File: src/rtl/stk_seq_ctrl_if.sv
// Bus bundle between the instruction sequencer and its surroundings:
// the instruction ROM port plus launch/completion handshakes to WBPB and the stack ALU.
interface stk_seq_ctrl_if #(
    parameter int ADDR_LEN = 8,
    parameter int DATA_LEN = 8
);
    logic [ADDR_LEN-1:0]   inst_addr;
    logic                  inst_r_en;
    logic [DATA_LEN+3:0]   inst_data;
    logic [3:0]            control_bus;
    logic [DATA_LEN-1:0]   addr_const;
    logic                  wbpb_en;
    logic                  wbpb_fin;
    logic                  alu_en;
    logic                  alu_fin;
    logic [DATA_LEN-1:0]   stk_top;

    modport master (
        output inst_addr, inst_r_en, control_bus, addr_const, wbpb_en, alu_en,
        input  inst_data, wbpb_fin, alu_fin, stk_top
    );

    modport slave (
        input  inst_addr, inst_r_en, control_bus, addr_const, wbpb_en, alu_en,
        output inst_data, wbpb_fin, alu_fin, stk_top
    );
endinterface

File: src/rtl/stk_seq_ctrl.sv
// Instruction sequencer: fetches {opcode,operand} words, launches WBPB/ALU operations
// and waits for their completion, and executes JMP/JZ/HALT internally.
module stk_seq_ctrl #(
    parameter int ADDR_LEN = 8,
    parameter int DATA_LEN = 8,
    parameter int TIMEOUT  = 16
) (
    input  logic                clk,
    input  logic                rstn,
    input  logic                start,
    stk_seq_ctrl_if.master      seq,
    output logic [ADDR_LEN-1:0] pc,
    output logic                busy,
    output logic                halted,
    output logic                err
);

    localparam int TW = $clog2(TIMEOUT + 1);

    localparam logic [3:0] OP_JMP  = 4'b1000;
    localparam logic [3:0] OP_JZ   = 4'b1001;
    localparam logic [3:0] OP_HALT = 4'b1111;

    typedef enum logic [2:0] {
        S_IDLE,
        S_FETCH,
        S_ROMWAIT,
        S_DECODE,
        S_ISSUE,
        S_WAITFIN,
        S_HALT,
        S_ERROR
    } state_t;

    state_t               state;
    state_t               state_next;
    logic [ADDR_LEN-1:0]  pc_next;
    logic [TW-1:0]        timer;
    logic [TW-1:0]        timer_next;
    logic [3:0]           ir_opc;
    logic [DATA_LEN-1:0]  ir_operand;
    logic [3:0]           cb_q;
    logic [DATA_LEN-1:0]  ac_q;
    logic                 ir_load;
    logic                 decode_load;
    logic                 is_unit_op;
    logic                 fin_seen;
    logic [ADDR_LEN-1:0]  jump_target;

    assign is_unit_op  = (ir_opc <= 4'd2) || (ir_opc[3:2] == 2'b01);
    assign jump_target = ADDR_LEN'(ir_operand);

    // Bit 2 of the latched opcode tells which unit was launched; only its fin counts.
    assign fin_seen = cb_q[2] ? seq.alu_fin : seq.wbpb_fin;

    always_ff @(posedge clk or negedge rstn) begin
        if (!rstn) begin
            state <= S_IDLE;
        end else begin
            state <= state_next;
        end
    end

    always_comb begin
        state_next  = state;
        pc_next     = pc;
        timer_next  = timer;
        ir_load     = 1'b0;
        decode_load = 1'b0;
        case (state)
            S_IDLE: begin
                if (start) begin
                    pc_next    = '0;
                    state_next = S_FETCH;
                end
            end
            S_FETCH: begin
                state_next = S_ROMWAIT;
            end
            S_ROMWAIT: begin
                ir_load    = 1'b1;
                state_next = S_DECODE;
            end
            S_DECODE: begin
                decode_load = 1'b1;
                if (is_unit_op) begin
                    state_next = S_ISSUE;
                end else if (ir_opc == OP_JMP) begin
                    pc_next    = jump_target;
                    state_next = S_FETCH;
                end else if (ir_opc == OP_JZ) begin
                    pc_next    = (seq.stk_top == '0) ? jump_target : pc + ADDR_LEN'(1);
                    state_next = S_FETCH;
                end else if (ir_opc == OP_HALT) begin
                    state_next = S_HALT;
                end else begin
                    state_next = S_ERROR;
                end
            end
            S_ISSUE: begin
                timer_next = '0;
                state_next = S_WAITFIN;
            end
            S_WAITFIN: begin
                if (fin_seen) begin
                    pc_next    = pc + ADDR_LEN'(1);
                    state_next = S_FETCH;
                end else begin
                    timer_next = timer + TW'(1);
                    if (timer == TW'(TIMEOUT - 1)) begin
                        state_next = S_ERROR;
                    end
                end
            end
            S_HALT: begin
                if (start) begin
                    pc_next    = '0;
                    state_next = S_FETCH;
                end
            end
            S_ERROR: begin
                state_next = S_ERROR;
            end
            default: begin
                state_next = S_IDLE;
            end
        endcase
    end

    // control_bus/addr_const stay registered from DECODE until the next decode,
    // so units can keep reading them while they work.
    always_ff @(posedge clk or negedge rstn) begin
        if (!rstn) begin
            pc         <= '0;
            timer      <= '0;
            ir_opc     <= '0;
            ir_operand <= '0;
            cb_q       <= '0;
            ac_q       <= '0;
        end else begin
            pc    <= pc_next;
            timer <= timer_next;
            if (ir_load) begin
                {ir_opc, ir_operand} <= seq.inst_data;
            end
            if (decode_load) begin
                cb_q <= ir_opc;
                ac_q <= ir_operand;
            end
        end
    end

    assign seq.inst_r_en   = (state == S_FETCH);
    assign seq.inst_addr   = (state == S_FETCH) ? pc : '0;
    assign seq.control_bus = cb_q;
    assign seq.addr_const  = ac_q;
    assign seq.wbpb_en     = (state == S_ISSUE) && !cb_q[2];
    assign seq.alu_en      = (state == S_ISSUE) && cb_q[2];

    assign busy   = (state == S_FETCH) || (state == S_ROMWAIT) || (state == S_DECODE) ||
                    (state == S_ISSUE) || (state == S_WAITFIN);
    assign halted = (state == S_HALT);
    assign err    = (state == S_ERROR);

endmodule

File: src/flat_wrapper.sv
// flat-port wrapper written by rule: the top's interface ports become plain ports
module stk_seq_ctrl_flat 
#(
    parameter int ADDR_LEN = 8,
    parameter int DATA_LEN = 8,
    parameter int TIMEOUT  = 16
)
  (clk, rstn, start, pc, busy, halted, err, seq_inst_addr, seq_inst_r_en, seq_control_bus, seq_addr_const, seq_wbpb_en, seq_alu_en, seq_inst_data, seq_wbpb_fin, seq_alu_fin, seq_stk_top);
  stk_seq_ctrl_if #(.ADDR_LEN(ADDR_LEN), .DATA_LEN(DATA_LEN)) seq_i ();
  input  logic clk;
  input  logic rstn;
  input  logic start;
  output logic [ADDR_LEN-1:0] pc;
  output logic busy;
  output logic halted;
  output logic err;
  output wire logic [$bits(seq_i.inst_addr)-1:0] seq_inst_addr;
  output wire logic [$bits(seq_i.inst_r_en)-1:0] seq_inst_r_en;
  output wire logic [$bits(seq_i.control_bus)-1:0] seq_control_bus;
  output wire logic [$bits(seq_i.addr_const)-1:0] seq_addr_const;
  output wire logic [$bits(seq_i.wbpb_en)-1:0] seq_wbpb_en;
  output wire logic [$bits(seq_i.alu_en)-1:0] seq_alu_en;
  input wire logic [$bits(seq_i.inst_data)-1:0] seq_inst_data;
  input wire logic [$bits(seq_i.wbpb_fin)-1:0] seq_wbpb_fin;
  input wire logic [$bits(seq_i.alu_fin)-1:0] seq_alu_fin;
  input wire logic [$bits(seq_i.stk_top)-1:0] seq_stk_top;
  assign seq_inst_addr = seq_i.inst_addr;
  assign seq_inst_r_en = seq_i.inst_r_en;
  assign seq_control_bus = seq_i.control_bus;
  assign seq_addr_const = seq_i.addr_const;
  assign seq_wbpb_en = seq_i.wbpb_en;
  assign seq_alu_en = seq_i.alu_en;
  assign seq_i.inst_data = seq_inst_data;
  assign seq_i.wbpb_fin = seq_wbpb_fin;
  assign seq_i.alu_fin = seq_alu_fin;
  assign seq_i.stk_top = seq_stk_top;
  stk_seq_ctrl #(.ADDR_LEN(ADDR_LEN), .DATA_LEN(DATA_LEN), .TIMEOUT(TIMEOUT)) u_core (.clk(clk), .rstn(rstn), .start(start), .seq(seq_i), .pc(pc), .busy(busy), .halted(halted), .err(err));
endmodule
File: config.mk
export PLATFORM = asap7
export DESIGN_NAME = stk_seq_ctrl_flat
export DESIGN_NICKNAME = d
export VERILOG_FILES = /design/src/rtl/stk_seq_ctrl_if.sv /design/src/rtl/stk_seq_ctrl.sv /design/src/flat_wrapper.sv
export SDC_FILE = /design/constraint.sdc
export NUM_CORES = 1
export LEC_CHECK = 0
export BUFFER_PORTS_ARGS = -buffer_cell BUFx2_ASAP7_75t_R
export CORE_AREA = 1 1 12.4 12.6
export CORNER = BC
export CTS_BUF_LIST = BUFx4_ASAP7_75t_R BUFx8_ASAP7_75t_R
export CTS_CLUSTER_SIZE = 20
export DETAILED_ROUTE_END_ITERATION = 10
export DIE_AREA = 0 0 13.4 13.6
export PLACE_DENSITY = 0.48
export SLEW_MARGIN = 20
export SYNTH_ARGS = -nofsm -noshare
export SYNTH_HDL_FRONTEND = slang
export SYNTH_SLANG_ARGS = --single-unit
File: constraint.sdc
# times in ps, capacitances in fF
create_clock -name clk -period 260 [get_ports clk]
set_input_delay 26 -clock clk [delete_from_list [all_inputs] [get_ports clk]]
set_output_delay 26 -clock clk [all_outputs]
set_load 3 [all_outputs]
After elaboration in Yosys (flattened, before gate mapping)
Index checks and enable logic that the tools add are counted.
W data, S select, Z words.
{ "op_classes": {"add_sub_neg": 2, "order_cmp": 1, "n_eq_ne": 18, "muxes": 21, "n_reduce_logical": 16} }
{ "op_table": {"columns": ["operator", "n"], "rows": [
  ["$mux W8", 7],
  ["$pmux W8 S3", 1],
  ["$pmux W3 S7", 1],
  ["$mux W3", 6],
  ["$eq A3 B3 Y1 const B", 4],
  ["$eq A4 B4 Y1 const B", 3],
  ["$pmux W5 S2", 1],
  ["$add A8 B1 Y8 const B", 1],
  ["$logic_not A8 Y1", 1],
  ["$eq A3 B2 Y1 const B", 2],
  ["$ne A3 B1 Y1 const B", 2],
  ["$add A5 B1 Y5 const B", 1],
  ["$eq A5 B4 Y1 const B", 1],
  ["$logic_or A1 B1 Y1", 5],
  ["$mux W5", 1],
  ["$reduce_and A5 Y1", 1],
  ["$le A4 B2 Y1 const B", 1],
  ["$mux W1", 4],
  ["$ne A2 B1 Y1 const B", 2],
  ["$ne A2 B2 Y1 const B", 2],
  ["$reduce_and A2 Y1", 2],
  ["$eq A3 B1 Y1 const B", 1],
  ["$logic_not A3 Y1", 1],
  ["$reduce_bool A3 Y1", 1],
  ["other kinds (5)", 6]
]} }
{ "word_totals": {"register_bits": 40, "output_inout_bits": 34, "elab_cells": 65} }

Logic depth before layout (Yosys ltp)
Gate-level depths: netlist of run 1.
{ "depth": {"depth_word": 6, "mapped_depth": 7, "depth_no_buf": 5} }

Worst setup path before layout of run 1
No wires, ideal clock.
{ "synth_timing": {"path_kind": "reg2reg", "start": "register u_core.state[1]", "end": "register u_core.pc[0]", "arrival_ps": 185.0, "required_ps": 245.3, "slack_ps": 60.3, "path_stages_with_launch": 8, "path_buffers": 2, "synth_period_minus_slack_ps": 199.7, "path_cell_list": "DFFASRHQNx1 > INVx1 > OR3x1 > OR2x2 > BUFx2 > BUFx3 > NAND2x1 > OA21x2"} }
{ "synth_via": {"elab_chain_len": 4, "word_cells_on_any_way": 12} }
{ "synth_rtl": {"columns": ["element", "line_no", "rtl"], "rows": [
  ["start, declared", "stk_seq_ctrl.sv:35", "state_t state;"],
  ["start signal, assigned", "stk_seq_ctrl.sv:60", "state <= state_next;"],
  ["$eq A3 B3 Y1 / $logic_not A3 Y1 (equally long branches)", "stk_seq_ctrl.sv:70", "case (state)"],
  ["$reduce_or A2 Y1 (no source line)", null, null],
  ["$ne A2 B1 Y1 (no source line) / $reduce_bool A3 Y1 (equally long branches)", null, null],
  ["$reduce_and A5 Y1 (no source line)", null, null],
  ["end signal, assigned", "stk_seq_ctrl.sv:141", "pc <= pc_next;"],
  ["end, declared", "stk_seq_ctrl.sv:12", "output logic [ADDR_LEN-1:0] pc,"]
]} }
Parallel ways exist; a longest one is shown, timed or not.
A chain may end at the register's enable or synchronous reset.

Worst setup path in the final report of run 1
{ "layout_timing": {"start": "register u_core.state[1]", "end": "output seq_inst_addr[4]"} }
{ "layout_via": {"elab_chain_len": 2} }
{ "layout_rtl": {"columns": ["element", "line_no", "rtl"], "rows": [
  ["$eq A3 B1 Y1", "stk_seq_ctrl.sv:154", "assign seq.inst_addr = (state == S_FETCH) ? pc : '0;"],
  ["$mux W8", "stk_seq_ctrl.sv:154", null],
  ["end, declared", "flat_wrapper.sv:17", "output wire logic [$bits(seq_i.inst_addr)-1:0] seq_inst_addr;"]
]} }
No other way between the ends.

==> results of run 1 <==
==> area by class of cell <==
cell class              count  area share (%)
tie cells                  40            3.93
repair buffers             78            13.1
clock buffers               5            1.15
inverters                  43            4.26
multi-input cells         160            37.7
well taps                  84            5.50
clock inverters             2           0.327
flip-flops and latches     40            34.1
==> critical path, delay by kind of cell (launching register included) <==
kind	cells	cell delay (ps)
buffers and inverters	2	45
flip-flops	1	60
AND/OR/NAND/NOR	2	66
==> placed cells by master (no fill, tap or decap), types with 7 or more instances in the layout <==
cell	n
AND3x1_ASAP7_75t_R	7
AO21x1_ASAP7_75t_R	26
AO32x1_ASAP7_75t_R	13
BUFx2_ASAP7_75t_R	67
BUFx3_ASAP7_75t_R	11
DFFASRHQNx1_ASAP7_75t_R	40
INVx1_ASAP7_75t_R	42
NOR2x1_ASAP7_75t_R	27
OA21x2_ASAP7_75t_R	24
OR3x1_ASAP7_75t_R	12
TIEHIx1_ASAP7_75t_R	40
==> where the power goes <==
group	switching (W)	internal, W	leakage (nW)
logic	0.000485	0.000434	15.1
clock network	0.0000799	0.0000500	0.478
registers	0.0000901	0.000364	4.56
==> metal layers <==
layer	global-route usage, %	wire length, um	up-vias
M1	-	-	1066
M2	14.6	374	1508
M3	10.8	383	144
M4	1.96	70	38
M5	1.42	30	0
M6	0	0	0
M7	0	0	-
==> path summary, 6_finish.rpt <==
| kind | slack, ps | end | depth (start not counted) | startpoint |
|---|---|---|---|---|
| max in group asynchronous | 226 | u_core.ir_opc[0] | 1 | rstn |
| min in group asynchronous | 6 | u_core.timer[3] | 1 | rstn |
| worst min-delay path | 5 | u_core.ir_operand[5] | 3 | seq_inst_data[5] |
| worst min register to register | 43 | u_core.timer[3] | 1 | u_core.timer[3] |
| worst max register to register | 28 | u_core.pc[1] | 6 | u_core.state[0] |
| worst max-delay path | 15 | seq_inst_addr[4] | 4 | u_core.state[1] |
==> registers in the layout, summed over array words and instances (netlist names) <==
register / cells
u_core.pc: 8
u_core.timer: 5
u_core.seq.control_bus: 4
u_core.ir_opc: 4
u_core.seq.addr_const: 8
u_core.ir_operand: 8
u_core.state: 3
==> cell families (layout without fill, tap and decap cells) <==
kind of cell	Yosys count	after routing	share of synthesized area (%)
AOI/OAI and AO/OA	85	85	27.7
xor gates and xnor gates	3	3	1.37
buffers and inverters	59	128	9.19
DFF	40	40	43.1
other	1	40	0.124
and+or+nand+nor	72	72	18.6
==> stage by stage <==
step | setup WS (ps) | std cells | hold WS [ps]
final | 14.9 | 452 | 4.84
after global placement | 42.2 | 433 | 40.7
after global routing | 3.28 | 452 | 3.58
after detailed placement | 41.0 | 433 | 40.9
after floorplan | 60.3 | 299 | 9.10
after CTS | 9.71 | 449 | 5.24
==> repair_timing <==
action,4_1_cts,5_1_grt
hold buffers,9,0
endpoints found under the setup margin,0,1
setup buffers,0,3
endpoints found under the hold margin,9,0
==> results summary, run 1 <==
The final hold violation count came to 0. The flow ran to the end, and the final reports show no timing, DRC or antenna violations. The power per cell area is 33,800 mW/mm^2. TritonCTS built the clock tree. The ratio of cells with drive above 1 in the final layout came out at 35.6%.

The total count of max-transition violations in the final report came out at 0. The number of design rule violations left after detail routing came out at 0. STA classifies the critical path startpoint as a flip-flop. The normalized max-slew margin came out at 56.9%. The I/O pin total came out at 59. The congestion estimate from routability-driven global placement came to 0.552. The completed layout was analyzed and its total power is 0.00150 W. The overall fraction of global-route tracks in use is 5.89%. The cell area reported after detailed placement is 43.0 um^2. After synthesis, the most frequently instantiated cells are 42 x INVx1_ASAP7_75t_R, 40 x DFFASRHQNx1_ASAP7_75t_R, 27 x NOR2x1_ASAP7_75t_R. The number of iterations in the first detailed-routing pass came out at 4. The smallest clock period supported by the final layout is computed as 245 ps. The delay of the slowest cell on the worst path is 60 ps.

The wire length of the first global-routing pass is 1350 um. The critical path is of the reg -> out type. The share of the cycle needed by the critical path after routing came out at 94.3%. By instance count, the leading cell after synthesis is INVx1_ASAP7_75t_R.

The number of warning messages in the yosys log is 1. The floorplan step defined a core boundary enclosing 129 um^2. In this run the core area contains 42 standard-cell rows.

The most used flip-flop cell after synthesis is DFFASRHQNx1_ASAP7_75t_R. The post-synthesis cell count is 260. The HPWL after detailed placement is 648 um. The maximum number of pins on one net before global-route repair came out at 41. Setup repair after global routing left no endpoint under its margin. The actual transition at the worst max-transition pin came out at 138 ps.

The combined flip-flop and latch cell area came out at 15.2 um^2. The DRC violation total after the first TritonRoute iteration came out at 55. In the final layout, the multi-input gates occupy 16.8 um^2. The number of register bits inferred by synthesis came out at 40.

The synthesized cell area is 35.2 um^2. Synthesis instantiated 33 different standard cells from the library. In this run the worst path has a maximum fanout of 10. In the final timing run, aggregate negative setup slack is 0 ps. The number of maximum-capacitance constraint violations is 0. The arrival time reported for the critical path endpoint is 219 ps. The post-cts resize count came out at 0.

The share of the yosys chip area belonging to registers is 43.1%. By area the synthesized netlist is led by DFFASRHQNx1_ASAP7_75t_R 43%, OA21x2_ASAP7_75t_R 7.0%, NOR2x1_ASAP7_75t_R 6.7%, AO21x1_ASAP7_75t_R 6.5%, INVx1_ASAP7_75t_R 5.2%. The buffer type at the clock tree root is BUFx4_ASAP7_75t_R. For this run, the share of the core covered by cells in the final layout is 34.6%. CTS saw 40 sinks.

The clock-pin transition on the worst setup and hold timing paths is 20 ps. The global route total overflow came out at 0. After synthesis, the share of flip-flops with an asynchronous set or reset is 100%. The synthesis-to-finish area growth is 26.5%. For the worst-skew pair, the clock arrives at the later sink with an insertion delay of 43 ps. The maximum level of the CTS H-tree came out at 2.

The average wire per cell in the routed design is 1.90 um. The number of setup violations in the final report is 0. The worst setup path is captured at a primary output.

The number of nets in the layout came out at 393. The antenna diode instance count came out at 0. The chip width came out at 13.4 um.

The post-route antenna net violation count came out at 0. The final setup skew is 2.73 ps. The die is 13.6 um tall. During placement, the flow inserted port buffers numbering 58. The leakage power figure is 20.1 nW. The total non-filler cell area in the finished layout is 44.5 um^2. The worst min-delay path class is in -> reg.

The effective utilization at floorplan is 27.4%. The floorplan die area is 182 um^2. The number of global-route vias before repair is 2,563. The peak ir drop on the vdd network came out at 5.53 mV. The routed via count divided by cell count came out at 6.10. The total number of vias is 2,756. The routed wire length came out at 858 um. Counting along the longest clock path gives a buffer depth of 2.

The slowest stage of the critical path is the DFFASRHQNx1_ASAP7_75t_R cell. In this run the biggest area consumer among cell types represents 43.1% of the synthesized area. The synthesized design spends more area on one cell type than any other, namely DFFASRHQNx1_ASAP7_75t_R.

The synthesized area divided by synthesized cell count is 0.135 um^2. Walking the worst path, the cells encountered are INVx1, OR3x1, NOR2x1, BUFx2. The required time reported for the critical path endpoint came out at 234 ps. The number of buffers inserted during clock tree synthesis is 5. The filler cell count is 645.

The upper clock frequency limit came out at 4.08 GHz.
Power figures use the tool's default switching activity.
==> inputs of run 2 (changes only) <==
- BUFFER_PORTS_ARGS: -buffer_cell BUFx2_ASAP7_75t_R -> -buffer_cell BUFx4_ASAP7_75t_R
- GPL_TIMING_DRIVEN: not set -> 1
==> run 2 against run 1 <==
Core utilization increased by 1.2 points. Count of clock-buffer cells in the layout unchanged. Worst hold slack improved by 0.97 ps. Total power increased by 2.3%. Worst setup slack improved by 5.5 ps. Combinational power increased by 2.9%. Fmax increased by 2.3%. Sequential power decreased by 1%. Sequential share of layout area decreased by 1.1 points. Critical endpoint is now seq_inst_addr[3]. Largest power group unchanged.
==> results summary, run 2 (same netlist as run 1, synthesis figures left out) <==
The flow ran to the end, and the final reports show no timing, DRC or antenna violations. The worst setup path is captured at a primary output. The number of setup violations in the final report is 0 (unchanged). The clock-pin transition on the worst setup and hold timing paths came to 20 ps (about the same). In the layout the commonest cells are 63 x BUFx4_ASAP7_75t_R, 42 x INVx1_ASAP7_75t_R, 40 x DFFASRHQNx1_ASAP7_75t_R, 40 x TIEHIx1_ASAP7_75t_R, 27 x NOR2x1_ASAP7_75t_R.

Setup repair after global routing left no endpoint under its margin. The worst register-to-register path begins at u_core.state[2]. The synthesis-to-finish area growth came out at 30.8%. The effective utilization at floorplan came to 27.4% (unchanged).

The leakage power figure is 22.0 nW (+9.5%). The power per cell area is 33,400 mW/mm^2 (-1.1%). The final setup skew came out at 4.49 ps (+1.76 ps).

The TritonCTS clock tree is built. The maximum number of pins on one net before global-route repair came out at 41 (unchanged). STA classifies the critical path startpoint as a flip-flop. The I/O pin total is 59 (unchanged). The multi-input gate area in the final layout came out at 16.8 um^2 (unchanged). The final critical path time including I/O delays and setup is 240 ps (-5.46 ps). The final setup TNS is 0 ps (unchanged). The global placement routability congestion came out at 0.546 (-0.98%). The final hold violation count came to 0 (unchanged).

The final non-filler cell total came out at 450 (-0.44%). The actual transition at the worst max-transition pin came to 84.1 ps (-54.0 ps). The die outline height came to 13.6 um (unchanged). The required time reported for the critical path endpoint is 234 ps (about the same). The number of design rule violations left after detail routing is 0 (unchanged). The chip width is 13.4 um (unchanged). The maximum level of the CTS H-tree is 2 (unchanged). The number of buffers inserted during clock tree synthesis is 5 (unchanged). The overall fraction of global-route tracks in use is 5.84% (-0.047 points). The number of nets in the layout came to 390 (-0.76%). The peak ir drop on the vdd network was 4.95 mV (-10%). The worst setup slack before clock tree synthesis is 39.5 ps (-1.59 ps). The antenna diode instance count was 0 (unchanged). The post-cts resize count came to 0 (unchanged).

The floorplan die area is 182 um^2 (unchanged). The cell area reported after detailed placement is 44.6 um^2 (+3.7%). The normalized max-slew margin came to 73.7% (+17 points). The post-route total power came out at 0.00154 W (+2.3%). The routed wire length came out at 861 um (+0.35%).

The wire length of the first global-routing pass was 1330 um (-1.5%). The DRC violation total after the first TritonRoute iteration came out at 46 (-16%). The worst register-to-register path ends at u_core.pc[1]. The routed via count divided by cell count came out at 6.11 (+0.23%). The average wire per cell in the routed design came out at 1.91 um (+0.80%).

The arrival time reported for the critical path endpoint came out at 214 ps (-5 ps). The library cell used most frequently in the layout, excluding fill and tap cells, is BUFx4_ASAP7_75t_R. The number of placed instances, taps included was 432 (-0.23%). The post-route antenna net violation count is 0 (unchanged).

The total number of vias was 2,750 (-0.22%). The maximum buffer depth of the clock tree came out at 2 (unchanged). The count of input and output buffers is 58 (unchanged). The number of maximum-capacitance constraint violations was 0 (unchanged).

The upper clock frequency limit came out at 4.17 GHz (+2.3%). The total count of max-transition violations in the final report is 0 (unchanged). The global route total overflow came out at 0 (unchanged). The depth of the most critical reg-to-reg path came out at 5 (-1). The number of clock sinks seen by CTS came to 40 (unchanged).

The post-CTS setup repair buffer count came out at 0 (unchanged). The filler cell count came out at 685 (+6.2%). The count of hold-fix buffers inserted at cts is 10 (+1). The ratio of cells with drive above 1 in the final layout came out at 35.2% (-0.35 points). The combined flip-flop and latch cell area came out at 15.2 um^2 (unchanged).

The final setup slack of the worst path came out at 20.4 ps (+5.46 ps). The clock latency on the worst-skew pair is 44 ps (+2 ps). The standard-cell row count is 42 (unchanged). The total non-filler cell area in the finished layout came to 46.1 um^2 (+3.4%).

The number of global-route vias before repair is 2,570 (+0.27%). The core area came to 129 um^2 (unchanged). The worst setup path is of the reg -> out kind. The reg-to-reg setup timing slack came out at 33 ps (+5 ps).

The number of iterations in the first detailed-routing pass came to 3 (-1). The min-delay analysis places its worst path in the category in -> async. The estimated wirelength of the detail-placed design is 631 um (-2.6%). The critical-path maximum fanout is 10 (unchanged).

The share of the cycle needed by the critical path after routing came to 92.2% (-2.1 points). Clock tree synthesis selected as its root buffer the cell BUFx4_ASAP7_75t_R.
run 2: final cells by class:
| cell class | count | area share (%) |
|---|---|---|
| multi-input cells | 160 | 36.4 |
| well taps | 84 | 5.32 |
| tie cells | 40 | 3.80 |
| flip-flops and latches | 40 | 32.9 |
| clock inverters | 3 | 0.570 |
| clock buffers | 5 | 1.11 |
| inverters | 43 | 4.12 |
| repair buffers | 75 | 15.8 |
run 2: routing by layer:
| metal | global-route usage, % | up-vias | wire length, um |
|---|---|---|---|
| M7 | 0 | - | 0 |
| M6 | 0 | 0 | 0 |
| M5 | 1.61 | 0 | 34 |
| M4 | 1.87 | 38 | 59 |
| M3 | 11.0 | 128 | 392 |
| M2 | 14.1 | 1523 | 376 |
| M1 | - | 1061 | - |
run 2: how the worst max path moves through the flow:
| stage | start | end | slack (ps) | cells past startpoint |
|---|---|---|---|---|
| floorplan | u_core.state[1] | u_core.pc[0] | 60 | 7 |
| CTS | u_core.state[1] | seq_inst_addr[3] | 18 | 4 |
| global route | u_core.state[1] | seq_inst_addr[4] | 8 | 4 |
| global placement | u_core.state[2] | u_core.pc[1] | 42 | 5 |
| detailed placement | u_core.state[2] | u_core.pc[1] | 39 | 5 |
| finish | u_core.state[1] | seq_inst_addr[3] | 20 | 4 |
run 2: critical path, stage by stage (launching register included):
cell                     delay, ps
DFFASRHQNx1_ASAP7_75t_R         54
INVx1_ASAP7_75t_R               24
OR3x1_ASAP7_75t_R               53
NOR2x1_ASAP7_75t_R              14
BUFx4_ASAP7_75t_R               22
run 2: metrics by stage:
step	util [%]	hold slack, ps
after global routing	35.8	4.67
after CTS	35.8	6.67
final	35.8	5.81
after floorplan	-	9.10
after detailed placement	34.6	42.2
after global placement	34.6	41.6
run 2: power breakdown:
part / switching (W) / total [W] / internal, W
clock network: 0.0000885 / 0.000143 / 0.0000540
registers: 0.0000861 / 0.000449 / 0.000363
logic: 0.000480 / 0.000946 / 0.000466
